--- config.mk ---
export PLATFORM = asap7
export DESIGN_NAME = sdram_block_copier
export DESIGN_NICKNAME = d
export VERILOG_FILES = /design/src/rtl/sdram_copier_pkg.sv /design/src/rtl/sdram_copier_fifo.sv /design/src/rtl/sdram_block_copier.sv
export SDC_FILE = /design/constraint.sdc
export NUM_CORES = 1
export LEC_CHECK = 0
export BUFFER_PORTS_ARGS = -buffer_cell BUFx4_ASAP7_75t_R
export CAP_MARGIN = 40
export CORE_MARGIN = 1.2
export CORE_UTILIZATION = 30
export CORNER = BC
export DETAILED_ROUTE_END_ITERATION = 10
export GPL_ROUTABILITY_DRIVEN = 0
export PLACE_DENSITY = 0.57
export REMOVE_ABC_BUFFERS = 1
export SLEW_MARGIN = 20
export SYNTH_ARGS = -nofsm -noshare
export SYNTH_HDL_FRONTEND = slang
export SYNTH_SLANG_ARGS = --single-unit
--- constraint.sdc ---
# times in ps, capacitances in fF
create_clock -name clk -period 750 [get_ports clk]
set_input_delay 0 -clock clk [delete_from_list [all_inputs] [get_ports clk]]
set_output_delay 0 -clock clk [all_outputs]
set_load 1 [all_outputs]
--- src/rtl/sdram_copier_pkg.sv ---
// -----------------------------------------------------------------------------
// sdram_copier_pkg
// Shared definitions for the SDRAM block copier:
//   state_e       - copier FSM states
//   BYTE_STRIDE   - byte stride for the default 16-bit data path
//   byte_stride() - byte stride for an arbitrary data width
//   chunk_len()   - words in the next chunk, min(remaining, depth)
// -----------------------------------------------------------------------------
package sdram_copier_pkg;

   typedef enum logic [2:0] {
      ST_IDLE     = 3'd0,
      ST_RD_ISSUE = 3'd1,
      ST_RD_WAIT  = 3'd2,
      ST_WR       = 3'd3,
      ST_DONE     = 3'd4
   } state_e;

   localparam int unsigned DEF_DATA_W  = 16;
   localparam int unsigned BYTE_STRIDE = DEF_DATA_W / 8;

   function automatic int unsigned byte_stride(input int unsigned data_w);
      return data_w / 8;
   endfunction

   function automatic int unsigned chunk_len(input int unsigned remaining,
                                             input int unsigned depth);
      return (remaining < depth) ? remaining : depth;
   endfunction

endpackage

--- src/rtl/sdram_copier_fifo.sv ---
// -----------------------------------------------------------------------------
// sdram_copier_fifo
// Synchronous show-ahead FIFO holding one chunk of read data.
//   clk, rst   - clock, asynchronous active-high reset (clears pointers)
//   push       - write push_data at the tail
//   pop        - discard the head word
//   head       - current head word (valid when !empty)
//   empty/full - occupancy flags
// -----------------------------------------------------------------------------
module sdram_copier_fifo #(
   parameter int unsigned DEPTH = 16,
   parameter int unsigned WIDTH = 16
) (
   input  logic             clk,
   input  logic             rst,
   input  logic             push,
   input  logic [WIDTH-1:0] push_data,
   input  logic             pop,
   output logic [WIDTH-1:0] head,
   output logic             empty,
   output logic             full
);

   localparam int unsigned AW = $clog2(DEPTH);

   logic [WIDTH-1:0] mem_q [DEPTH];
   logic [AW:0]      wr_ptr_q, wr_ptr_d;
   logic [AW:0]      rd_ptr_q, rd_ptr_d;

   // Extra pointer MSB distinguishes full from empty when the indices match.
   always_comb begin
      wr_ptr_d = wr_ptr_q;
      rd_ptr_d = rd_ptr_q;
      if (push) wr_ptr_d = wr_ptr_q + (AW+1)'(1);
      if (pop)  rd_ptr_d = rd_ptr_q + (AW+1)'(1);
   end

   always_ff @(posedge clk or posedge rst) begin
      if (rst) begin
         wr_ptr_q <= '0;
         rd_ptr_q <= '0;
      end else begin
         wr_ptr_q <= wr_ptr_d;
         rd_ptr_q <= rd_ptr_d;
      end
   end

   always_ff @(posedge clk) begin
      if (push) mem_q[wr_ptr_q[AW-1:0]] <= push_data;
   end

   assign head  = mem_q[rd_ptr_q[AW-1:0]];
   assign empty = (wr_ptr_q == rd_ptr_q);
   assign full  = (wr_ptr_q[AW] != rd_ptr_q[AW]) &&
                  (wr_ptr_q[AW-1:0] == rd_ptr_q[AW-1:0]);

endmodule

--- src/rtl/sdram_block_copier.sv ---
// -----------------------------------------------------------------------------
// sdram_block_copier
// Avalon-MM master copying word_count DATA_W words from src_addr to dst_addr
// in chunks of up to BUF_DEPTH words (pipelined reads into a FIFO, then writes).
//   clk, reset        - clock, asynchronous active-high reset
//   start             - one-cycle job request (accepted in IDLE or DONE)
//   src_addr/dst_addr - byte addresses, latched on an accepted start
//   word_count        - words to copy, latched on an accepted start
//   busy / done       - job in progress / job complete (level)
//   checksum          - mod 2^32 sum of all words read in the current job
//   avm_*             - Avalon-MM master port
// -----------------------------------------------------------------------------
module sdram_block_copier #(
   parameter int unsigned ADDR_W    = 32,
   parameter int unsigned DATA_W    = 16,
   parameter int unsigned BUF_DEPTH = 16,
   parameter int unsigned CNT_W     = 24
) (
   input  logic                clk,
   input  logic                reset,
   input  logic                start,
   input  logic [ADDR_W-1:0]   src_addr,
   input  logic [ADDR_W-1:0]   dst_addr,
   input  logic [CNT_W-1:0]    word_count,
   output logic                busy,
   output logic                done,
   output logic [31:0]         checksum,
   output logic [ADDR_W-1:0]   avm_address,
   output logic                avm_read,
   output logic                avm_write,
   output logic [DATA_W-1:0]   avm_writedata,
   output logic [DATA_W/8-1:0] avm_byteenable,
   input  logic                avm_waitrequest,
   input  logic [DATA_W-1:0]   avm_readdata,
   input  logic                avm_readdatavalid
);

   import sdram_copier_pkg::*;

   localparam int unsigned       CW     = $clog2(BUF_DEPTH) + 1;
   localparam logic [ADDR_W-1:0] STRIDE = ADDR_W'(byte_stride(DATA_W));

   state_e              state_q, state_d;
   logic [ADDR_W-1:0]   src_ptr_q, src_ptr_d;
   logic [ADDR_W-1:0]   dst_ptr_q, dst_ptr_d;
   logic [CNT_W-1:0]    remaining_q, remaining_d;
   logic [CW-1:0]       chunk_q, chunk_d;
   logic [CW-1:0]       issued_q, issued_d;
   logic [CW-1:0]       received_q, received_d;
   logic [CW-1:0]       written_q, written_d;
   logic [31:0]         checksum_q, checksum_d;
   logic [CNT_W-1:0]    rem_after;

   logic                rd_acc, wr_acc, fifo_push;
   logic [DATA_W-1:0]   fifo_head;
   logic                fifo_empty, fifo_full;

   assign rd_acc    = (state_q == ST_RD_ISSUE) && !avm_waitrequest;
   assign wr_acc    = (state_q == ST_WR) && !avm_waitrequest;
   // Read data is only meaningful while a chunk is being fetched; anything
   // arriving in IDLE/DONE (e.g. responses to reads cut off by reset) is dropped.
   assign fifo_push = avm_readdatavalid &&
                      ((state_q == ST_RD_ISSUE) || (state_q == ST_RD_WAIT));

   sdram_copier_fifo #(
      .DEPTH (BUF_DEPTH),
      .WIDTH (DATA_W)
   ) u_fifo (
      .clk       (clk),
      .rst       (reset),
      .push      (fifo_push),
      .push_data (avm_readdata),
      .pop       (wr_acc),
      .head      (fifo_head),
      .empty     (fifo_empty),
      .full      (fifo_full)
   );

   always_comb begin
      state_d     = state_q;
      src_ptr_d   = src_ptr_q;
      dst_ptr_d   = dst_ptr_q;
      remaining_d = remaining_q;
      chunk_d     = chunk_q;
      issued_d    = issued_q;
      received_d  = received_q;
      written_d   = written_q;
      checksum_d  = checksum_q;
      rem_after   = remaining_q - CNT_W'(chunk_q);

      if (fifo_push) begin
         checksum_d = checksum_q + 32'(avm_readdata);
         received_d = received_q + CW'(1);
      end

      case (state_q)
         ST_IDLE, ST_DONE: begin
            if (start) begin
               src_ptr_d   = src_addr;
               dst_ptr_d   = dst_addr;
               remaining_d = word_count;
               chunk_d     = CW'(chunk_len(32'(word_count), BUF_DEPTH));
               issued_d    = '0;
               received_d  = '0;
               written_d   = '0;
               checksum_d  = '0;
               state_d     = (word_count == '0) ? ST_DONE : ST_RD_ISSUE;
            end
         end
         ST_RD_ISSUE: begin
            if (rd_acc) begin
               src_ptr_d = src_ptr_q + STRIDE;
               issued_d  = issued_q + CW'(1);
               if (issued_q + CW'(1) == chunk_q) state_d = ST_RD_WAIT;
            end
         end
         ST_RD_WAIT: begin
            if (received_d == chunk_q) state_d = ST_WR;
         end
         ST_WR: begin
            if (wr_acc) begin
               dst_ptr_d = dst_ptr_q + STRIDE;
               written_d = written_q + CW'(1);
               if (written_q + CW'(1) == chunk_q) begin
                  remaining_d = rem_after;
                  chunk_d     = CW'(chunk_len(32'(rem_after), BUF_DEPTH));
                  issued_d    = '0;
                  received_d  = '0;
                  written_d   = '0;
                  state_d     = (rem_after == '0) ? ST_DONE : ST_RD_ISSUE;
               end
            end
         end
         default: state_d = ST_IDLE;
      endcase
   end

   always_ff @(posedge clk or posedge reset) begin
      if (reset) begin
         state_q     <= ST_IDLE;
         src_ptr_q   <= '0;
         dst_ptr_q   <= '0;
         remaining_q <= '0;
         chunk_q     <= '0;
         issued_q    <= '0;
         received_q  <= '0;
         written_q   <= '0;
         checksum_q  <= '0;
      end else begin
         state_q     <= state_d;
         src_ptr_q   <= src_ptr_d;
         dst_ptr_q   <= dst_ptr_d;
         remaining_q <= remaining_d;
         chunk_q     <= chunk_d;
         issued_q    <= issued_d;
         received_q  <= received_d;
         written_q   <= written_d;
         checksum_q  <= checksum_d;
      end
   end

   always_ff @(posedge clk) begin
      if (!reset) begin
         if (state_q == ST_WR) assert (!fifo_empty);
         if (fifo_push)        assert (!fifo_full);
      end
   end

   // Bus outputs decode straight from registered state, so they hold steady
   // under waitrequest and fall to zero the instant reset is asserted.
   assign avm_read       = (state_q == ST_RD_ISSUE);
   assign avm_write      = (state_q == ST_WR);
   assign avm_address    = avm_read  ? src_ptr_q :
                           avm_write ? dst_ptr_q : '0;
   assign avm_writedata  = avm_write ? fifo_head : '0;
   assign avm_byteenable = '1;
   assign busy           = (state_q == ST_RD_ISSUE) || (state_q == ST_RD_WAIT) ||
                           (state_q == ST_WR);
   assign done           = (state_q == ST_DONE);
   assign checksum       = checksum_q;

endmodule

==> results of run 1 <==
## metal layers
metal  wire length [um]  global-route usage, %  part of all wire [%]
M7                    0                      0                     0
M2                 3759                  19.47                    41
M4                  653                  1.468                   7.2
M6                    0                      0                     0
M3                 4424                  16.69                    49
M5                  241                  1.507                   2.7
## where the power goes
| group | internal [uW] | switching (uW) | total [uW] |
|---|---|---|---|
| sequential | 1490 | 430 | 1920 |
| combinational | 1830 | 1390 | 3220 |
| clock | 384 | 321 | 705 |
## registers in the layout, summed over array words and instances (netlist names), 24 cells and up
register / count
checksum: 32
u_fifo.mem_q: 256
src_ptr_q: 32
dst_ptr_q: 32
remaining_q: 24
## synth_stat cells (all sizes together) (9+ instances only)
cell type	count
OA211	114
BUF	224
AOI21	24
DFFHQN	256
NOR2	196
AOI22	19
XNOR2	48
AND2	98
OA21	227
OR2	44
AO32	10
MAJ	17
OR4	30
DFFASRHQN	151
NAND2	223
XOR2	17
OR5	15
OR3	112
OAI22	42
AND3	94
AND5	10
AO21	331
OA31	9
AND4	33
AO22	22
OAI21	77
INV	218
## cell type report
type | instances | area [sq um] | area share (%)
Multi-Input combinational cell | 1841 | 186.3 | 44.16
Sequential cell | 407 | 131.9 | 31.26
Inverter | 218 | 9.594 | 2.274
Tie cell | 153 | 6.692 | 1.586
Tap cell | 311 | 9.069 | 2.149
Timing Repair Buffer | 777 | 67.43 | 15.98
Clock buffer | 36 | 9.958 | 2.360
Clock inverter | 8 | 0.9769 | 0.2315
## stage by stage
step | TNS, ps | setup slack (ps) | std cells | power [uW]
floorplan | -6120 | -131.2 | 2619 | 4497
global placement | 0 | 288.6 | 3138 | 4818
detailed placement | 0 | 312.0 | 3167 | 4863
CTS | 0 | 287.2 | 3748 | 5840
global route | 0 | 271.6 | 3751 | 6053
finish | 0 | 286.7 | 3751 | 5845
## placed cells by master, fill, tap and decap left out, types with 114 or more instances in the layout
cell type    count
TIEHIx1        153
BUFx4          192
NOR2x1         196
DFFASRHQNx1    151
NAND2x1        223
OA211x2        114
AO21x1         331
OA21x2         227
DFFHQNx1       256
BUFx2          538
INVx1          216
## logic make-up after synthesis
| logic type | after synthesis |
|---|---|
| xor+xnor | 65 |
| compound gates | 893 |
| fa+ha+maj | 19 |
| flops | 407 |
| buf+inv | 442 |
| simple gates | 864 |
| other cells | 1 |
## worst max-delay path: stages (launching register included)
cell and delay (ps):
DFFASRHQNx1 59, INVx1 21, OR3x2 65, OA21x2 75, NOR2x1 106, OA211x2 64
BUFx2 16, AOI21x1 8, BUFx2 17
## path summary, 6_finish.rpt
path	cells after the start	end	from
max in group asynchronous	9	written_q[3]	reset
min reg2reg	2	u_fifo.mem_q[11][0]	u_fifo.mem_q[11][0]
max	8	remaining_q[6]	state_q[2]
max reg2reg	8	remaining_q[6]	state_q[2]
min in group asynchronous	8	src_ptr_q[19]	reset
min	7	dst_ptr_q[18]	dst_addr[18]
## timing repair
action                    in CTS  in global routing
resized for setup              0                  0
hold endpoints to repair     451                  0
hold buffers                 537                  0
setup buffers                  0                  0
==> metrics, run 1 <==
Synth Instances=between 2000 and 3000; async set-reset flop share out of synthesis=a little under two fifths; initial core utilization=30.41%; Avg WL per Cell=2.420 um; count of final setup violators=0; largest net degree at the start of global routing=around 110; global route total overflow=0; Rel. slew slack=20.34%; pwr dens=13850 mW/mm^2; yosys warns=1; Worst EP required=a little over 800 ps; ANT nets after route=0; port buffer count=~190; n_diodes=0; main combinational cell family by area after synthesis=compound AO/OA/AOI/OAI gates; Mean Syn Cell Area=0.1279 sq um; R2R setup slack=287 ps; Clock Latency Late Sink=~77 ps; drc violations=0; P&R area growth vs syn=22.60%; crit path kind=flop to flop; final instance area=421.9 sq um; peak supply drop=between 3 and 4 mV; startpoint types=flop; nets@finish=3533; hold slack=a little under 6 ps; CTS sink cnt=407; Primary FF master, synth=DFFHQNx1; HP Class=primary input to flop; die area=around 0.0013 sq mm; fmax=2159 MHz; Core Region=0.001132 sq mm; Post-Syn Area=344.1 sq um; fillcell total=5467; Least-Margin Pin Slew=around 250 ps; Final Hold Viols=0; Cell Rows=124; RSZ-0062 raised after global routing=false; share of the synthesized area in the top cell type=a little over a fifth; Maximum Capacitance Violations=0; TritonCTS clock tree=built; fin util=approximately 37%; IO Pins=approximately 200; XOR/XNOR Fraction of Synth Area=3.029%; share of layout cells above drive strength 1=between 40% and 50%; Synth area leader=DFFHQNx1; Crit Path Max Fanout=48; top cells by area, synth=DFFHQNx1 22%, DFFASRHQNx1 17%, AO21x1 8.4%; fraction of the yosys area taken by sequential cells=38.32%; Post-DP Area=371.2 sq um; distinct cell type count after synthesis=40; root buffer cell=BUFx8; Routed WL=9.078 mm; Reg clk slew, reported paths=about 16 ps; vias in the first global route=24484; Tcrit/Tclk final=61.77%; post-synthesis compound-gate area fraction=27.69%; initial DRC count=a little over 500; status=completed; DRT Pass-1 Iters=4; CTS Buf Count=24; CP Data Arrival Time=524 ps; H-tree level count=1; vias per cell=7.290; CTS Buffer Depth=3; Die Span Y=36.27 um; Simple-Gate Fraction of Synth Area=22.64%; via count=roughly 27000; adder-cell share of the synthesized area=0.7668%; total track usage=8.075%; Period minus WS final=463.3 ps; Worst setup EP type=flop; DP HPWL=about 5.6 mm; Die Span X=36.27 um; Yosys reg bits=407; global-route wire length before repair=13.59 mm; worst-case clock skew=around 9 ps; Pleak=roughly 0.25 uW; Max Slew Vio Count=0
(Power assumes the default switching activity.)
==> run 2, diff against run 1 <==
Settings changed: PLACE_DENSITY 0.57 to 0.58.
Clock period 750 ps to 385 ps, I/O delays scaled along.
==> run 2 against run 1 <==
Against the previous run:
- die area unchanged
- core utilization down 0.24 points
- worst hold slack worse by 0.60 ps
- cell count up 0.19%
- first-iteration DRC count up 14%
- total power up 94%
- via count about the same
- register-to-register slack worse by 280 ps
- clock skew up 0.50 ps
- setup slack worse by 280 ps
- largest cell class unchanged
- highest routed layer unchanged
==> metrics, run 2 (synthesized netlist as in run 1, its figures left out) <==
CTS Buffer Depth=3 (unchanged); R2R setup slack=9 ps (-278 ps); global-route wire length before repair=13.46 mm (-1.0%); root buffer cell=BUFx8; DP HPWL=5.512 mm (-2.0%); Tcrit/Tclk final=98.06%; Routed WL=9.016 mm (-0.68%); Max Slew Vio Count=0 (unchanged); Critical R2R Capture=dst_ptr_q[31]; Sw Ratio=36.73% (+0.096 points); initial core utilization=30.41% (unchanged); Crit path top cell by count=BUFx6f; share of layout cells above drive strength 1=41.20% (+0.18 points); DRT Pass-1 Iters=4 (unchanged); ANT nets after route=0 (unchanged); worst-case clock skew=9.568 ps (+0.4955 ps); vias in the first global route=24203 (-1.1%); Clock Latency Late Sink=78 ps (about the same); status=completed; n_diodes=0 (unchanged); Core Region=0.001132 sq mm (unchanged); TritonCTS clock tree=built; cell family with most CP delay=buffers and inverters; IO Pins=195 (unchanged); share of power burned in registers=32.2% (-0.6 points); P&R area growth vs syn=21.80%; Worst R2R Start=dst_ptr_q[4]; die area=0.001315 sq mm (unchanged); Maximum Capacitance Violations=0 (unchanged); commonest non-fill, non-tap cells in the layout=528 x BUFx2, 331 x AO21x1, 256 x DFFHQNx1; initial DRC count=581 (+14%); fmax=2649 MHz; pwr dens=27060 mW/mm^2 (+95%); via count=27330 (-0.051%); RSZ-0062 raised after global routing=false; Die Span Y=36.27 um (unchanged); Largest register FFs=256 (unchanged); Pwr Total=11340 uW (+94%); peak supply drop=6.819 mV (+97%); leading cell type in the layout, fill and taps excluded=BUFx2; Reg clk slew, reported paths=14 ps (-2 ps); Least-Margin Pin Slew=203.3 ps (-51.64 ps); Die Span X=36.27 um (unchanged); Final Hold Viols=0 (unchanged); CP Data Arrival Time=378 ps (-146 ps); Worst setup EP type=primary output; nets@finish=3541 (+0.23%); Avg WL per Cell=2.399 um (-0.87%); Period minus WS final=377.5 ps; Final Worst Setup Slack=7.461 ps (-279.3 ps); Cell Rows=124 (unchanged); min-delay src=avm_readdata[8]; dpl ws=16.42 ps (-295.6 ps); Psw=4165 uW (+95%); Worst path max stage delay=61 ps (-45 ps); Worst EP required=385 ps (-425 ps); Clk pwr share=12.0% (about the same); startpoint types=flop; Pleak=0.2445 uW (-2.1%); fillcell total=5505 (+0.70%); worst r2r path cells=10 (+2); drc violations=0 (unchanged); CP max-delay cell=DFFASRHQNx1; vias per cell=7.272 (-0.24%); worst-path cell chain=INVx1 > OR3x2 > BUFx6f > INVx3 > BUFx6f > AO22x1 > BUFx4; Rel. slew slack=36.48% (+16 points); CTS sink cnt=407 (unchanged); HP Class=primary input to flop; CTS Buf Count=24 (unchanged); count of final setup violators=0 (unchanged); fin util=37.04% (-0.24 points); cell internal pwr=7175 uW (+94%); global route total overflow=0 (unchanged); Setup TNS=0 ps (unchanged); port buffer count=192 (unchanged); H-tree level count=1 (unchanged); crit path kind=flop to primary output; Hold EP=u_fifo.mem_q[5][8]; CP bufs+invs=5 (+2); Crit Path Max Fanout=78 (+63%); largest net degree at the start of global routing=82 (-27%); Worst Hold Depth=5 (-2); combinational share of power=55.8% (+0.6 points); total track usage=7.975% (-0.10 points)
## run 2: worst max-delay path by stage
| stage | from | to | slack [ps] | depth (start not counted) |
|---|---|---|---|---|
| after global routing | chunk_q[1] | chunk_q[2] | 0.7 | 13 |
| after global placement | dst_ptr_q[4] | dst_ptr_q[31] | 17 | 10 |
| after floorplan | u_fifo.rd_ptr_q[0] | avm_writedata[11] | -496 | 7 |
| after detailed placement | dst_ptr_q[4] | dst_ptr_q[31] | 16 | 10 |
| after CTS | chunk_q[1] | chunk_q[0] | 8 | 13 |
| final | state_q[2] | avm_address[4] | 7 | 7 |
## run 2: power groups by stage
stage / sequential, uW / combinational, uW / clock, uW
floorplan: 3830 / 4700 / 0
global placement: 3710 / 5720 / 0
detailed placement: 3700 / 5740 / 0
CTS: 3660 / 6280 / 1380
global route: 3710 / 6590 / 1430
finish: 3660 / 6320 / 1360
## run 2: final cells by class
type,instances,area (sq um),share of cell area (%)
Sequential cell,407,131.9,31.47
Tap cell,311,9.069,2.164
Tie cell,153,6.692,1.597
Clock buffer,38,10.07,2.404
Timing Repair Buffer,785,64.75,15.45
Multi-Input combinational cell,1841,186.3,44.45
Clock inverter,5,0.7582,0.1809
Inverter,218,9.594,2.289
## run 2: worst reg2reg max path, stage delays in order, from the launching register on
cell and delay, ps:
DFFASRHQNx1 53, OR3x1 30, OR5x1 40, OR4x1 38, OR3x1 32, OR4x1 42, OR4x2 43, OR3x1 28
OR3x1 27, OA22x2 21, OA21x2 18
## run 2: layer usage
metal,vias to the layer above,global-route usage (%),wire [um]
M3,1243,16.63,4422
M5,0,1.452,228
M6,0,0,0
M2,15372,19.38,3739
M1,10542,-,-
M7,-,0,0
M4,173,1.151,626
## run 2: metrics by stage
stage / instance area [sq um] / cells / hold slack (ps)
floorplan: 334.4 / 2619 / 2.195
global placement: 369.5 / 3185 / 16.74
detailed placement: 369.7 / 3186 / 16.61
CTS: 418.6 / 3752 / 0.09855
global route: 419.2 / 3758 / 0.01844
finish: 419.2 / 3758 / 5.367
## run 2: timing repair
action                                  in CTS  in global routing
endpoints found under the hold margin      547                  2
hold buffers                               523                  2
endpoints found under the setup margin       0                  4
resized for setup                            0                  2
setup buffers                                0                  4
